## config.mk

```make
export PLATFORM = asap7
export DESIGN_NAME = fifo_sync_fwft
export DESIGN_NICKNAME = d
export VERILOG_FILES = /design/src/rtl/fifo_pkg.sv /design/src/rtl/fifo_sync_mem.sv /design/src/rtl/fifo_sync_fwft.sv
export SDC_FILE = /design/constraint.sdc
export NUM_CORES = 1
export LEC_CHECK = 0
export BUFFER_PORTS_ARGS = -buffer_cell BUFx4_ASAP7_75t_R
export CAP_MARGIN = 20
export CORE_UTILIZATION = 60
export CORNER = TC
export DETAILED_ROUTE_END_ITERATION = 8
export PLACE_DENSITY = 0.81
export SETUP_SLACK_MARGIN = 5.0
export SYNTH_ARGS = -nofsm -noshare
export SYNTH_HDL_FRONTEND = slang
export SYNTH_HIERARCHICAL = 1
export SYNTH_MINIMUM_KEEP_SIZE = 0
export SYNTH_SLANG_ARGS = --single-unit
```

## constraint.sdc

```tcl
# times in ps, capacitances in fF
create_clock -name clk -period 400 [get_ports clk]
set_input_delay 20 -clock clk [delete_from_list [all_inputs] [get_ports clk]]
set_output_delay 20 -clock clk [all_outputs]
set_load 2 [all_outputs]
```

## src/rtl/fifo_pkg.sv

```systemverilog
// Shared constants for the single-clock FIFO family.
package fifo_pkg;

  // Default geometry.
  localparam int unsigned DEF_DATA_WIDTH = 8;
  localparam int unsigned DEF_ADDR_WIDTH = 3;

  // Pointers carry one extra wrap bit above the address.
  localparam int unsigned DEF_PTR_WIDTH = DEF_ADDR_WIDTH + 1;

  // Read-mode encodings for the FWFT parameter.
  localparam int unsigned MODE_STD  = 0;
  localparam int unsigned MODE_FWFT = 1;

  // Pointer width for an arbitrary address width.
  function automatic int unsigned ptr_width(input int unsigned addr_width);
    return addr_width + 1;
  endfunction

endpackage

```

## src/rtl/fifo_sync_mem.sv

```systemverilog
// Storage array: synchronous write port, asynchronous read port, no reset.
module fifo_sync_mem
  import fifo_pkg::*;
#(
  parameter int unsigned DATA_WIDTH = DEF_DATA_WIDTH,
  parameter int unsigned ADDR_WIDTH = DEF_ADDR_WIDTH
) (
  input  logic                  clk,
  input  logic                  we,
  input  logic [ADDR_WIDTH-1:0] waddr,
  input  logic [DATA_WIDTH-1:0] wdata,
  input  logic [ADDR_WIDTH-1:0] raddr,
  output logic [DATA_WIDTH-1:0] rdata
);

  localparam int unsigned Depth = 2 ** ADDR_WIDTH;

  logic [DATA_WIDTH-1:0] mem [Depth];

  // Write the addressed word on an accepted write.
  always_ff @(posedge clk) begin
    if (we) begin
      mem[waddr] <= wdata;
    end
  end

  assign rdata = mem[raddr];

endmodule

```

## src/rtl/fifo_sync_fwft.sv

```systemverilog
// Single-clock FIFO with selectable FWFT read, almost flags, occupancy count
// and sticky overflow/underflow flags.
module fifo_sync_fwft
  import fifo_pkg::*;
#(
  parameter int unsigned DATA_WIDTH    = DEF_DATA_WIDTH,
  parameter int unsigned ADDR_WIDTH    = DEF_ADDR_WIDTH,
  parameter int unsigned FWFT          = MODE_STD,
  parameter int unsigned AFULL_THRESH  = 6,
  parameter int unsigned AEMPTY_THRESH = 1
) (
  input  logic                  clk,
  input  logic                  rst,
  input  logic [DATA_WIDTH-1:0] wdata,
  input  logic                  wen,
  input  logic                  ren,
  input  logic                  clr_err,
  output logic [DATA_WIDTH-1:0] rdata,
  output logic                  wfull,
  output logic                  rempty,
  output logic                  walmost_full,
  output logic                  ralmost_empty,
  output logic [ADDR_WIDTH:0]   count,
  output logic                  overflow,
  output logic                  underflow
);

  localparam int unsigned PtrWidth = ptr_width(ADDR_WIDTH);
  localparam bit          IsFwft   = (FWFT == MODE_FWFT);

  // Thresholds fit in the pointer width because they never exceed DEPTH.
  localparam logic [PtrWidth-1:0] AfullTh  = PtrWidth'(AFULL_THRESH);
  localparam logic [PtrWidth-1:0] AemptyTh = PtrWidth'(AEMPTY_THRESH);

  logic [PtrWidth-1:0]   wptr_q, wptr_d;
  logic [PtrWidth-1:0]   rptr_q, rptr_d;
  logic [PtrWidth-1:0]   count_w;
  logic [ADDR_WIDTH-1:0] waddr, raddr;
  logic                  empty, full;
  logic                  wr_acc, rd_acc;
  logic                  ovf_q, ovf_d;
  logic                  udf_q, udf_d;
  logic [DATA_WIDTH-1:0] mem_rdata;

  // Status decode straight from the pointer registers.
  always_comb begin
    empty   = (wptr_q == rptr_q);
    full    = (wptr_q[PtrWidth-1] != rptr_q[PtrWidth-1]) &&
              (wptr_q[ADDR_WIDTH-1:0] == rptr_q[ADDR_WIDTH-1:0]);
    count_w = wptr_q - rptr_q;
    waddr   = wptr_q[ADDR_WIDTH-1:0];
    raddr   = rptr_q[ADDR_WIDTH-1:0];
  end

  // Accepts use pre-edge full/empty, so wen&ren on a full FIFO drops the
  // write and on an empty FIFO drops the read.
  always_comb begin
    wr_acc = wen & ~full;
    rd_acc = ren & ~empty;
    wptr_d = wr_acc ? wptr_q + 1'b1 : wptr_q;
    rptr_d = rd_acc ? rptr_q + 1'b1 : rptr_q;
  end

  // Sticky error flags; a new error in the clearing cycle wins.
  always_comb begin
    ovf_d = (ovf_q & ~clr_err) | (wen & full);
    udf_d = (udf_q & ~clr_err) | (ren & empty);
  end

  // Pointer and error-flag state.
  always_ff @(posedge clk or posedge rst) begin
    if (rst) begin
      wptr_q <= '0;
      rptr_q <= '0;
      ovf_q  <= 1'b0;
      udf_q  <= 1'b0;
    end else begin
      wptr_q <= wptr_d;
      rptr_q <= rptr_d;
      ovf_q  <= ovf_d;
      udf_q  <= udf_d;
    end
  end

  fifo_sync_mem #(
    .DATA_WIDTH (DATA_WIDTH),
    .ADDR_WIDTH (ADDR_WIDTH)
  ) u_mem (
    .clk   (clk),
    .we    (wr_acc),
    .waddr (waddr),
    .wdata (wdata),
    .raddr (raddr),
    .rdata (mem_rdata)
  );

  // Read data path: registered pop or fall-through of the head word.
  if (!IsFwft) begin : g_std
    logic [DATA_WIDTH-1:0] rdata_q;

    // Capture the head word on an accepted read; hold otherwise.
    always_ff @(posedge clk or posedge rst) begin
      if (rst) begin
        rdata_q <= '0;
      end else if (rd_acc) begin
        rdata_q <= mem_rdata;
      end
    end

    assign rdata = rdata_q;
  end else begin : g_fwft
    // Head word is visible as soon as the FIFO is non-empty.
    assign rdata = empty ? '0 : mem_rdata;
  end

  // Output flags.
  always_comb begin
    wfull         = full;
    rempty        = empty;
    count         = count_w;
    walmost_full  = (count_w >= AfullTh);
    ralmost_empty = (count_w <= AemptyTh);
    overflow      = ovf_q;
    underflow     = udf_q;
  end

endmodule

```

* Word level (Yosys, flattened, before mapping) *
Memories as Yosys holds them, arrays and structs flattened. A register that Yosys moved wholly into a read port is not among the register bits.
Index checks and enable logic that the tools add are counted.

storage, ports and cells
  register bits = 10
  memory bits (writable) = 64
  output and inout port bits = 18
  logic and storage cells = 27
  memories = 1

memory list
  memory     words  bits a word  read ports  clocked after memory_dff  wr ports  line                 source
  u_mem.mem  8      8            1           1                         1         fifo_sync_mem.sv:18  logic [DATA_WIDTH-1:0] mem [Depth];

cells by class
  add/subtract/negate cells = 3
  $lt $le $gt $ge = 2
  eq/ne operators = 3
  mux-type cells = 2
  bitwise gates (word level) = 11
  reductions and logical operators = 1

operators by type and width
  operator                                                               number
  4-bit by 1-bit adder with 4-bit output, second input constant          2
  1-bit bitwise AND                                                      6
  4-bit equality test                                                    1
  4-bit by 3-bit >= comparator with 1-bit output, second input constant  1
  4-bit by 1-bit <= comparator with 1-bit output, second input constant  1
  4-bit subtractor                                                       1
  3-bit equality test                                                    1
  1-bit NOT                                                              3
  1-bit 2-to-1 mux                                                       2
  1-bit OR                                                               2
  1-bit logical AND                                                      1
  1-bit inequality test                                                  1

* Logic depth before layout (Yosys ltp) *
Gate-level depths: netlist of run 1.

  depth in word-level cells = 6
  gate-level depth with buffers = 10
  gate-level depth less buffers = 7

* Hierarchy *
The synthesis of run 1 kept the hierarchy.

modules (own cells, without submodules)
  module          times used  cells an instance  area each (µm²)
  fifo_sync_mem   1           337                43.988
  fifo_sync_fwft  1           106                15.630

* Worst setup path before layout of run 1 *
OpenSTA, ideal clock, no wires.

  path kind = register -> register
  start = register rptr_q[1]
  end = memory u_mem/mem[2][5] in the netlist's numbering
  library setup time = 17.5 ps
  arrival = 313.8 ps
  required time = 382.5 ps
  slack = 68.8 ps
  stages on the path, launching flop included = 10
  path buffers = 2
  period minus slack after synthesis = 331.2 ps
  path through = DFFASRHQNx1 XOR2x2 OR4x1 AND2x2 INVx2 OR4x1 BUFx6f BUFx12f NAND2x1 OA21x2

between the ends
  longest elaborated chain between the ends = 6

RTL lines
  element                                 line                  source
  start: declaration                      fifo_sync_fwft.sv:36  logic [PtrWidth-1:0] rptr_q, rptr_d;
  start signal: assignment                fifo_sync_fwft.sv:79  rptr_q <= rptr_d;
  3-bit equality test                     fifo_sync_fwft.sv:49  (wptr_q[ADDR_WIDTH-1:0] == rptr_q[ADDR_WIDTH-1:0]);
  1-bit logical AND                       fifo_sync_fwft.sv:48  full = (wptr_q[PtrWidth-1] != rptr_q[PtrWidth-1]) &&
  1-bit NOT                               fifo_sync_fwft.sv:58  wr_acc = wen & ~full;
  1-bit bitwise AND                       fifo_sync_fwft.sv:58
  net wr_acc                              fifo_sync_fwft.sv:40  logic wr_acc, rd_acc;
  1-bit 2-to-1 mux                        fifo_sync_mem.sv:22   if (we) begin
  1-bit 2-to-1 mux (implied by the code)  fifo_sync_mem.sv:23   mem[waddr] <= wdata;
  end: declaration                        fifo_sync_mem.sv:18

The timed path passes the listed nets, and every way through them passes these cells.

* Final worst setup path of run 1 *
  start = register wptr_q[1]
  end = output port walmost_full

between the ends
  longest elaborated chain between the ends = 2

RTL lines
  element                                         line                   source
  start: declaration                              fifo_sync_fwft.sv:35   logic [PtrWidth-1:0] wptr_q, wptr_d;
  start signal: assignment                        fifo_sync_fwft.sv:78   wptr_q <= wptr_d;
  4-bit subtractor                                fifo_sync_fwft.sv:50   count_w = wptr_q - rptr_q;
  4-bit by 3-bit >= comparator with 1-bit output  fifo_sync_fwft.sv:121  walmost_full = (count_w >= AfullTh);
  end: declaration                                fifo_sync_fwft.sv:21   output logic walmost_full,

Every way passes these cells.

==> results by group, run 1 <==
Clock tree
  • # H-tree levels: 3
  • Clock Latency Late Sink: 67 ps
  • Total CTS buffers: 9
  • Setup Buffers After CTS: 0
  • CTS tree: built
  • CTS Root Cell: BUFx2
  • Clk sinks: 82
  • Cts repair resizes: 0
  • Worst-path clk slew: 42 ps
  • Max Root-Sink Buffers: 2

Routing
  • Drt total wl: 1036 µm
  • M4 wire length: 86 µm
  • Routed wire per std cell: 1.753 µm
  • Antenna viol nets, final: 0
  • DRT iter0 DRCs: 88
  • Drt first pass iters: 6
  • Post-DR vias/cell: 6.585
  • DR WL M3: 506 µm
  • Drc violations: 0
  • Vias post-DR: 3,892
  • Routed M2 length: 420 µm

Layout
  • Fin nets: 528
  • Final instance area: 66.05 µm²
  • Share of cells above drive strength 1: 34.87%
  • P&R area growth vs syn: 10.78%
  • Final cell count without fillers: 591
  • N_diodes: 0

Place
  • Dpl cell area: 62.59 µm²
  • # port buffers: 30
  • Placed wire-length estimate: 706.6 µm
  • Routability Congestion: 0.5863
  • Placed Instances: 546

Synthesis
  • Yosys warning count: 33
  • Sequential share of the synthesized area: 42.75%
  • Top cells by count, synth: DFFHQNx1 (64), NAND2x1 (59), INVx1 (55), AO21x1 (51), NOR2x1 (45)
  • Top-area cell type share of the netlist area: 31.30%
  • Synth Instances: 443
  • Yosys cell types: 32
  • #FFs+latches synth: 82
  • Most numerous cell in the Yosys netlist: DFFHQNx1
  • Mapped cell area: 59.62 µm²
  • Synth area leaders: DFFHQNx1 (31%), DFFASRHQNx1 (11%), NAND2x1 (8.7%)
  • Ys flop type: DFFHQNx1
  • Mean post-synth cell area: 0.1346 µm²
  • Area leader, netlist: DFFHQNx1
  • Async SR Flop Fraction: 21.95%

Outcome
  • Run status: finished clean

Critical path
  • Arr. time, crit path: 349 ps
  • Crit path max fanout: 8
  • Reg2Reg Setup Slack: 50 ps
  • Worst setup EP type: primary output
  • WS Path Type: flip-flop to primary output
  • Critical Path Start Type: flip-flop
  • Req. time, crit path: 380 ps

Timing
  • Fmax: 2707 MHz
  • RSZ-0062 raised after global routing: no
  • Setup_tns: 0 ps
  • Fin crit period: 369.4 ps
  • Setup Skew: 7.516 ps
  • Hold Vio Cnt, Final: 0
  • Slew headroom: 52.60%
  • Worst slew pin tran: 151.7 ps
  • Final setup vio count: 0
  • Max Transition Viols Final: 0
  • Tcrit/Tclk final: 92.36%

Die
  • Initial Utilization: 61.73%
  • Chip height: 11.97 µm
  • Rows: 36
  • Die X: 11.97 µm
  • Die area: 143.2 µm²
  • I/O pin cnt: 31
  • Core Box Area: 96.58 µm²

Power
  • Pwr Density: 22,050 mW/mm²
  • Final Power: 1.457 mW
  • Peak VDD IR: 9.072 mV
  • Static Leak: 50.65 nW

Global route
  • Total GRT Usage: 9.385%
  • Grt total ovfl: 0
  • Vias in the first global route: 3,623
  • Largest net degree at the start of global routing: 67
  • First-pass GRT wire length: 1683 µm

Flow run
  • MaxCap Viol Count: 0

Min path
  • HP Class: input pin to asynchronous set/reset pin
-- critical path, cell delays in order, from the launching register on --
cell         delay, ps
DFFASRHQNx1         90
INVx1               51
FAx1                38
XNOR2x2             43
INVx1               13
AO22x1              23
BUFx4               25
-- final timing paths --
| check | startpoint | to | cells after the start |
|---|---|---|---|
| setup reg to reg | wptr_q[2]$_DFFE_PP0P_ | u_mem/mem[4][0]$_DFFE_PP_ | 8 |
| setup / recovery | wptr_q[1]$_DFFE_PP0P_ | walmost_full | 6 |
| hold / removal | rst | rdata[5]$_DFFE_PP0P_ | 3 |
| max in group asynchronous | rst | rptr_q[2]$_DFFE_PP0P_ | 3 |
| hold reg to reg | u_mem/mem[6][3]$_DFFE_PP_ | u_mem/mem[6][3]$_DFFE_PP_ | 2 |
| min in group clk | wdata[2] | u_mem/mem[4][2]$_DFFE_PP_ | 4 |
-- per-stage QoR --
step	setup slack, ps	utilization, %	hold slack (ps)
after global placement	64.78	64.81	56.07
after detailed placement	60.03	64.81	57.41
after global routing	16.60	68.39	7.997
final	30.56	68.39	6.542
after floorplan	68.76	-	27.40
after CTS	29.88	67.93	0.008868
-- power breakdown --
| group | switching, mW | internal, mW |
|---|---|---|
| clock network | 0.0803 | 0.0468 |
| logic | 0.355 | 0.423 |
| registers | 0.0941 | 0.458 |
| total | 0.529 | 0.927 |
-- layer usage --
metal / vias up / track usage [%] / share of wire, %
M5: 0 / 2.501 / 2.0
M6: 0 / 0 / 0
M1: 1572 / - / -
M4: 27 / 2.531 / 8.3
M7: - / 0 / 0
M3: 205 / 18.94 / 49
M2: 2088 / 21.92 / 41
-- state kept, by name, indices dropped and copies added, names as in the netlist --
signal	count
underflow	1
u_mem/mem	64
overflow	1
rdata	8
wptr_q	4
rptr_q	4
-- layout make-up --
type                    instances  area (µm²)
inverters                      59       2.654
repair buffers                 71       6.284
clock buffers                  14       1.196
tie cells                      18      0.7873
multi-input cells             273       27.40
well taps                      72       2.100
flip-flops and latches         82       25.49
fillers                       507       30.53
clock inverters                 2      0.1458
-- placed cells by master, fill, tap and decap left out, drive strengths merged, types with 4 or more instances in the layout --
cell type,instances
NAND2,60
AND4,5
OA211,32
XNOR2,10
DFFHQN,64
AO21,51
AND2,4
INV,61
BUF,85
TIEHI,18
OR4,13
NOR2,45
OA21,34
XOR2,4
DFFASRHQN,18
AND3,6
-- what timing repair did --
action                     CTS  global route
hold buffers                23             6
setup endpoints to repair    0             0
hold endpoints to repair    89            36
-- logic make-up after synthesis --
kind of cell / count (synthesis) / synth area share, %
AOI/OAI and AO/OA: 124 / 21.57
and+or+nand+nor: 134 / 20.25
other: 1 / 0.07337
DFF: 82 / 42.75
xor gates and xnor gates: 14 / 3.791
buffers and inverters: 87 / 11.23
adders and majority gates: 1 / 0.3424
Note: power is estimated with default switching activity, not from simulation.
==> inputs of run 2 (changes only) <==
--- a/config.mk
+++ b/config.mk
@@ -11,9 +11,8 @@
 export CORNER = TC
 export DETAILED_ROUTE_END_ITERATION = 8
 export PLACE_DENSITY = 0.81
+export RECOVER_POWER = 25
 export SETUP_SLACK_MARGIN = 5.0
 export SYNTH_ARGS = -nofsm -noshare
 export SYNTH_HDL_FRONTEND = slang
-export SYNTH_HIERARCHICAL = 1
-export SYNTH_MINIMUM_KEEP_SIZE = 0
 export SYNTH_SLANG_ARGS = --single-unit
==> results by group, run 2 <==
Outcome
  • Run status: finished clean (unchanged)

Layout
  • Most frequent cells in the layout: AO21x1 (68), DFFHQNx1 (64), INVx1 (56) (was DFFHQNx1 (64), NAND2x1 (59), INVx1 (54))
  • Final instance area: 67.97 µm² (was 66.05 µm²)
  • Share of cells above drive strength 1: 32.63% (was 34.87%)
  • P&R area growth vs syn: 10.71% (was 10.78%)
  • Max reg flops: 64 (unchanged)
  • N_diodes: 0 (unchanged)
  • Largest Register: u_mem.mem (was u_mem/mem)
  • Fin nets: 530 (was 528)
  • Commonest non-fill, non-tap cell in the layout: AO21x1 (was DFFHQNx1)
  • Fillers: 522 (was 507)

Timing
  • Tcrit/Tclk final: 93.49% (was 92.36%)
  • Setup_tns: 0 ps (unchanged)
  • Hold Vio Cnt, Final: 0 (unchanged)
  • RSZ-0062 raised after global routing: no (unchanged)
  • Worst slew pin tran: 201.9 ps (was 151.7 ps)
  • Final setup vio count: 0 (unchanged)
  • Max Transition Viols Final: 0 (unchanged)
  • Fin crit period: 374.0 ps (was 369.4 ps)
  • Fmax: 2674 MHz (was 2707 MHz)
  • Slew headroom: 36.91% (was 52.60%)
  • Setup Skew: 5.594 ps (was 7.516 ps)

Clock tree
  • Worst-path clk slew: 38 ps (was 42 ps)
  • Cts repair resizes: 0 (unchanged)
  • Total CTS buffers: 9 (unchanged)
  • Max Root-Sink Buffers: 2 (unchanged)
  • Clk sinks: 82 (unchanged)
  • Clock Latency Late Sink: 67 ps (about the same)
  • CTS tree: built (unchanged)
  • Setup Buffers After CTS: 0 (unchanged)
  • CTS Root Cell: BUFx2 (unchanged)
  • # H-tree levels: 3 (unchanged)

Die
  • Rows: 37 (was 36)
  • Die X: 12.12 µm (was 11.97 µm)
  • Die area: 146.8 µm² (was 143.2 µm²)
  • I/O pin cnt: 31 (unchanged)
  • Initial Utilization: 61.19% (was 61.73%)
  • Chip height: 12.12 µm (was 11.97 µm)
  • Core Box Area: 100.3 µm² (was 96.58 µm²)

Critical path
  • Arr. time, crit path: 354 ps (was 349 ps)
  • Worst setup EP type: primary output (unchanged)
  • Critical Path Start Type: flip-flop (unchanged)
  • Crit path max fanout: 7 (was 8)
  • Setup crit end: walmost_full (unchanged)
  • Req. time, crit path: 380 ps (about the same)
  • Critical R2R Capture: u_mem.mem[1][1]$_DFFE_PP_ (was u_mem/mem[4][0]$_DFFE_PP_)
  • WS Path Type: flip-flop to primary output (unchanged)
  • Reg2Reg Depth: 5 (was 8)
  • Start point of the critical path: rptr_q[0]$_DFFE_PP0P_ (was wptr_q[1]$_DFFE_PP0P_)
  • FF-to-FF Start: rptr_q[1]$_DFFE_PP0P_ (was wptr_q[2]$_DFFE_PP0P_)
  • Reg2Reg Setup Slack: 45 ps (was 50 ps)

Power
  • Static Leak: 52.07 nW (was 50.65 nW)
  • Pwr Density: 22,370 mW/mm² (was 22,050 mW/mm²)
  • Peak VDD IR: 10.85 mV (was 9.072 mV)

Routing
  • Drc violations: 0 (unchanged)
  • DRT iter0 DRCs: 119 (was 88)
  • Vias post-DR: 4,284 (was 3,892)
  • Highest Signal Layer: M5 (unchanged)
  • Routed wire per std cell: 2.022 µm (was 1.753 µm)
  • Post-DR vias/cell: 7.200 (was 6.585)
  • DR WL M3: 567 µm (was 506 µm)
  • Drt total wl: 1203 µm (was 1036 µm)
  • Drt first pass iters: 4 (was 6)
  • Antenna viol nets, final: 0 (unchanged)
  • Routed M2 length: 462 µm (was 420 µm)
  • M4 wire length: 153 µm (was 86 µm)

Global route
  • Largest net degree at the start of global routing: 65 (was 67)
  • Grt total ovfl: 0 (unchanged)
  • Total GRT Usage: 10.18% (was 9.385%)
  • Vias in the first global route: 3,770 (was 3,623)
  • First-pass GRT wire length: 1898 µm (was 1683 µm)

Min path
  • HP Class: input pin to asynchronous set/reset pin (unchanged)

Place
  • Dpl cell area: 64.46 µm² (was 62.59 µm²)
  • Placed wire-length estimate: 815.2 µm (was 706.6 µm)
  • Routability Congestion: 0.5649 (was 0.5863)
  • # port buffers: 30 (unchanged)

Synthesis
  • Top cells by count, synth: AO21x1 (68), DFFHQNx1 (64), INVx1 (55), NAND2x1 (37), OA21x2 (35) (was DFFHQNx1 (64), NAND2x1 (59), INVx1 (55), AO21x1 (51), NOR2x1 (45))
  • Mapped cell area: 61.40 µm² (was 59.62 µm²)
  • Synth area leaders: DFFHQNx1 (30%), DFFASRHQNx1 (11%), AO21x1 (9.7%) (was DFFHQNx1 (31%), DFFASRHQNx1 (11%), NAND2x1 (8.7%))
  • Sequential share of the synthesized area: 41.51% (was 42.75%)
  • Top-area cell type share of the netlist area: 30.40% (was 31.30%)
  • Mean post-synth cell area: 0.1352 µm² (was 0.1346 µm²)
  • Yosys cell types: 35 (was 32)
  • Synth Instances: 454 (was 443)
  • Ys flop type: DFFHQNx1 (unchanged)
  • Area leader, netlist: DFFHQNx1 (unchanged)
  • Yosys warning count: 1 (was 33)
  • Async SR Flop Fraction: 21.95% (unchanged)
  • #FFs+latches synth: 82 (unchanged)
  • Most numerous cell in the Yosys netlist: AO21x1 (was DFFHQNx1)

Flow run
  • MaxCap Viol Count: 0 (unchanged)
run 2: final cells by class:
| type | count | area [µm²] | area share, % |
|---|---|---|---|
| Clock buffer | 15 | 1.341 | 1.973 |
| Multi-Input combinational cell | 284 | 29.93 | 44.04 |
| Sequential cell | 82 | 25.49 | 37.49 |
| Tap cell | 74 | 2.158 | 3.175 |
| Timing Repair Buffer | 64 | 5.672 | 8.344 |
| Clock inverter | 1 | 0.07290 | 0.1073 |
| Inverter | 57 | 2.522 | 3.711 |
| Tie cell | 18 | 0.7873 | 1.158 |
run 2: worst min-delay path by stage:
stage	start	cells past startpoint	slack (ps)	end
global route	rst	3	5	rdata[6]$_DFFE_PP0P_
finish	rst	3	7	rdata[6]$_DFFE_PP0P_
global placement	clr_err	3	59	overflow$_DFF_PP0_
floorplan	wdata[3]	1	28	u_mem.mem[6][3]$_DFFE_PP_
detailed placement	clr_err	3	59	overflow$_DFF_PP0_
CTS	wdata[5]	3	0.02	u_mem.mem[4][5]$_DFFE_PP_
run 2: what timing repair did:
item                                    CTS  global route
endpoints found under the setup margin    0             0
hold endpoints to repair                 68            15
hold buffers                             23             6
run 2: kinds of logic after synthesis:
group | after synthesis | share of synthesized area (%)
AOI/OAI and AO/OA | 171 | 29.97
xor gates and xnor gates | 13 | 3.443
buffers and inverters | 87 | 9.665
and+or+nand+nor | 99 | 15.01
adders and majority gates | 1 | 0.3325
DFF | 82 | 41.51
other | 1 | 0.07124
run 2: power breakdown:
part           total [mW]  leakage [nW]  internal (mW)  switching (mW)
Clock               0.133          1.53         0.0522          0.0803
Combinational       0.847          32.6          0.426           0.421
Sequential          0.541          17.9          0.463          0.0775
run 2: critical path, stage by stage (launching register included):
cell and delay, ps:
DFFASRHQNx1 81, INVx1 43, NAND2x1 20, FAx1 62, INVx1 20, AO221x1 32
BUFx4 28
run 2: per-layer routing:
layer / GRT usage [%] / vias to the layer above
M4: 3.188 / 20
M6: 0 / 0
M2: 25.56 / 2319
M7: 0 / -
M1: - / 1643
M5: 2.515 / 0
M3: 18.75 / 302
run 2: stage by stage:
| stage | setup WS [ps] | power [mW] | instances | hold slack [ps] | utilization, % |
|---|---|---|---|---|---|
| after floorplan | 122.0 | 1.283 | 471 | 28.20 | - |
| after global placement | 75.59 | 1.379 | 550 | 58.67 | 64.24 |
| after detailed placement | 66.39 | 1.391 | 550 | 58.62 | 64.24 |
| after CTS | 23.58 | 1.519 | 589 | 0.01578 | 67.32 |
| after global routing | 8.823 | 1.572 | 595 | 5.000 | 67.74 |
| final | 26.05 | 1.520 | 595 | 7.358 | 67.74 |
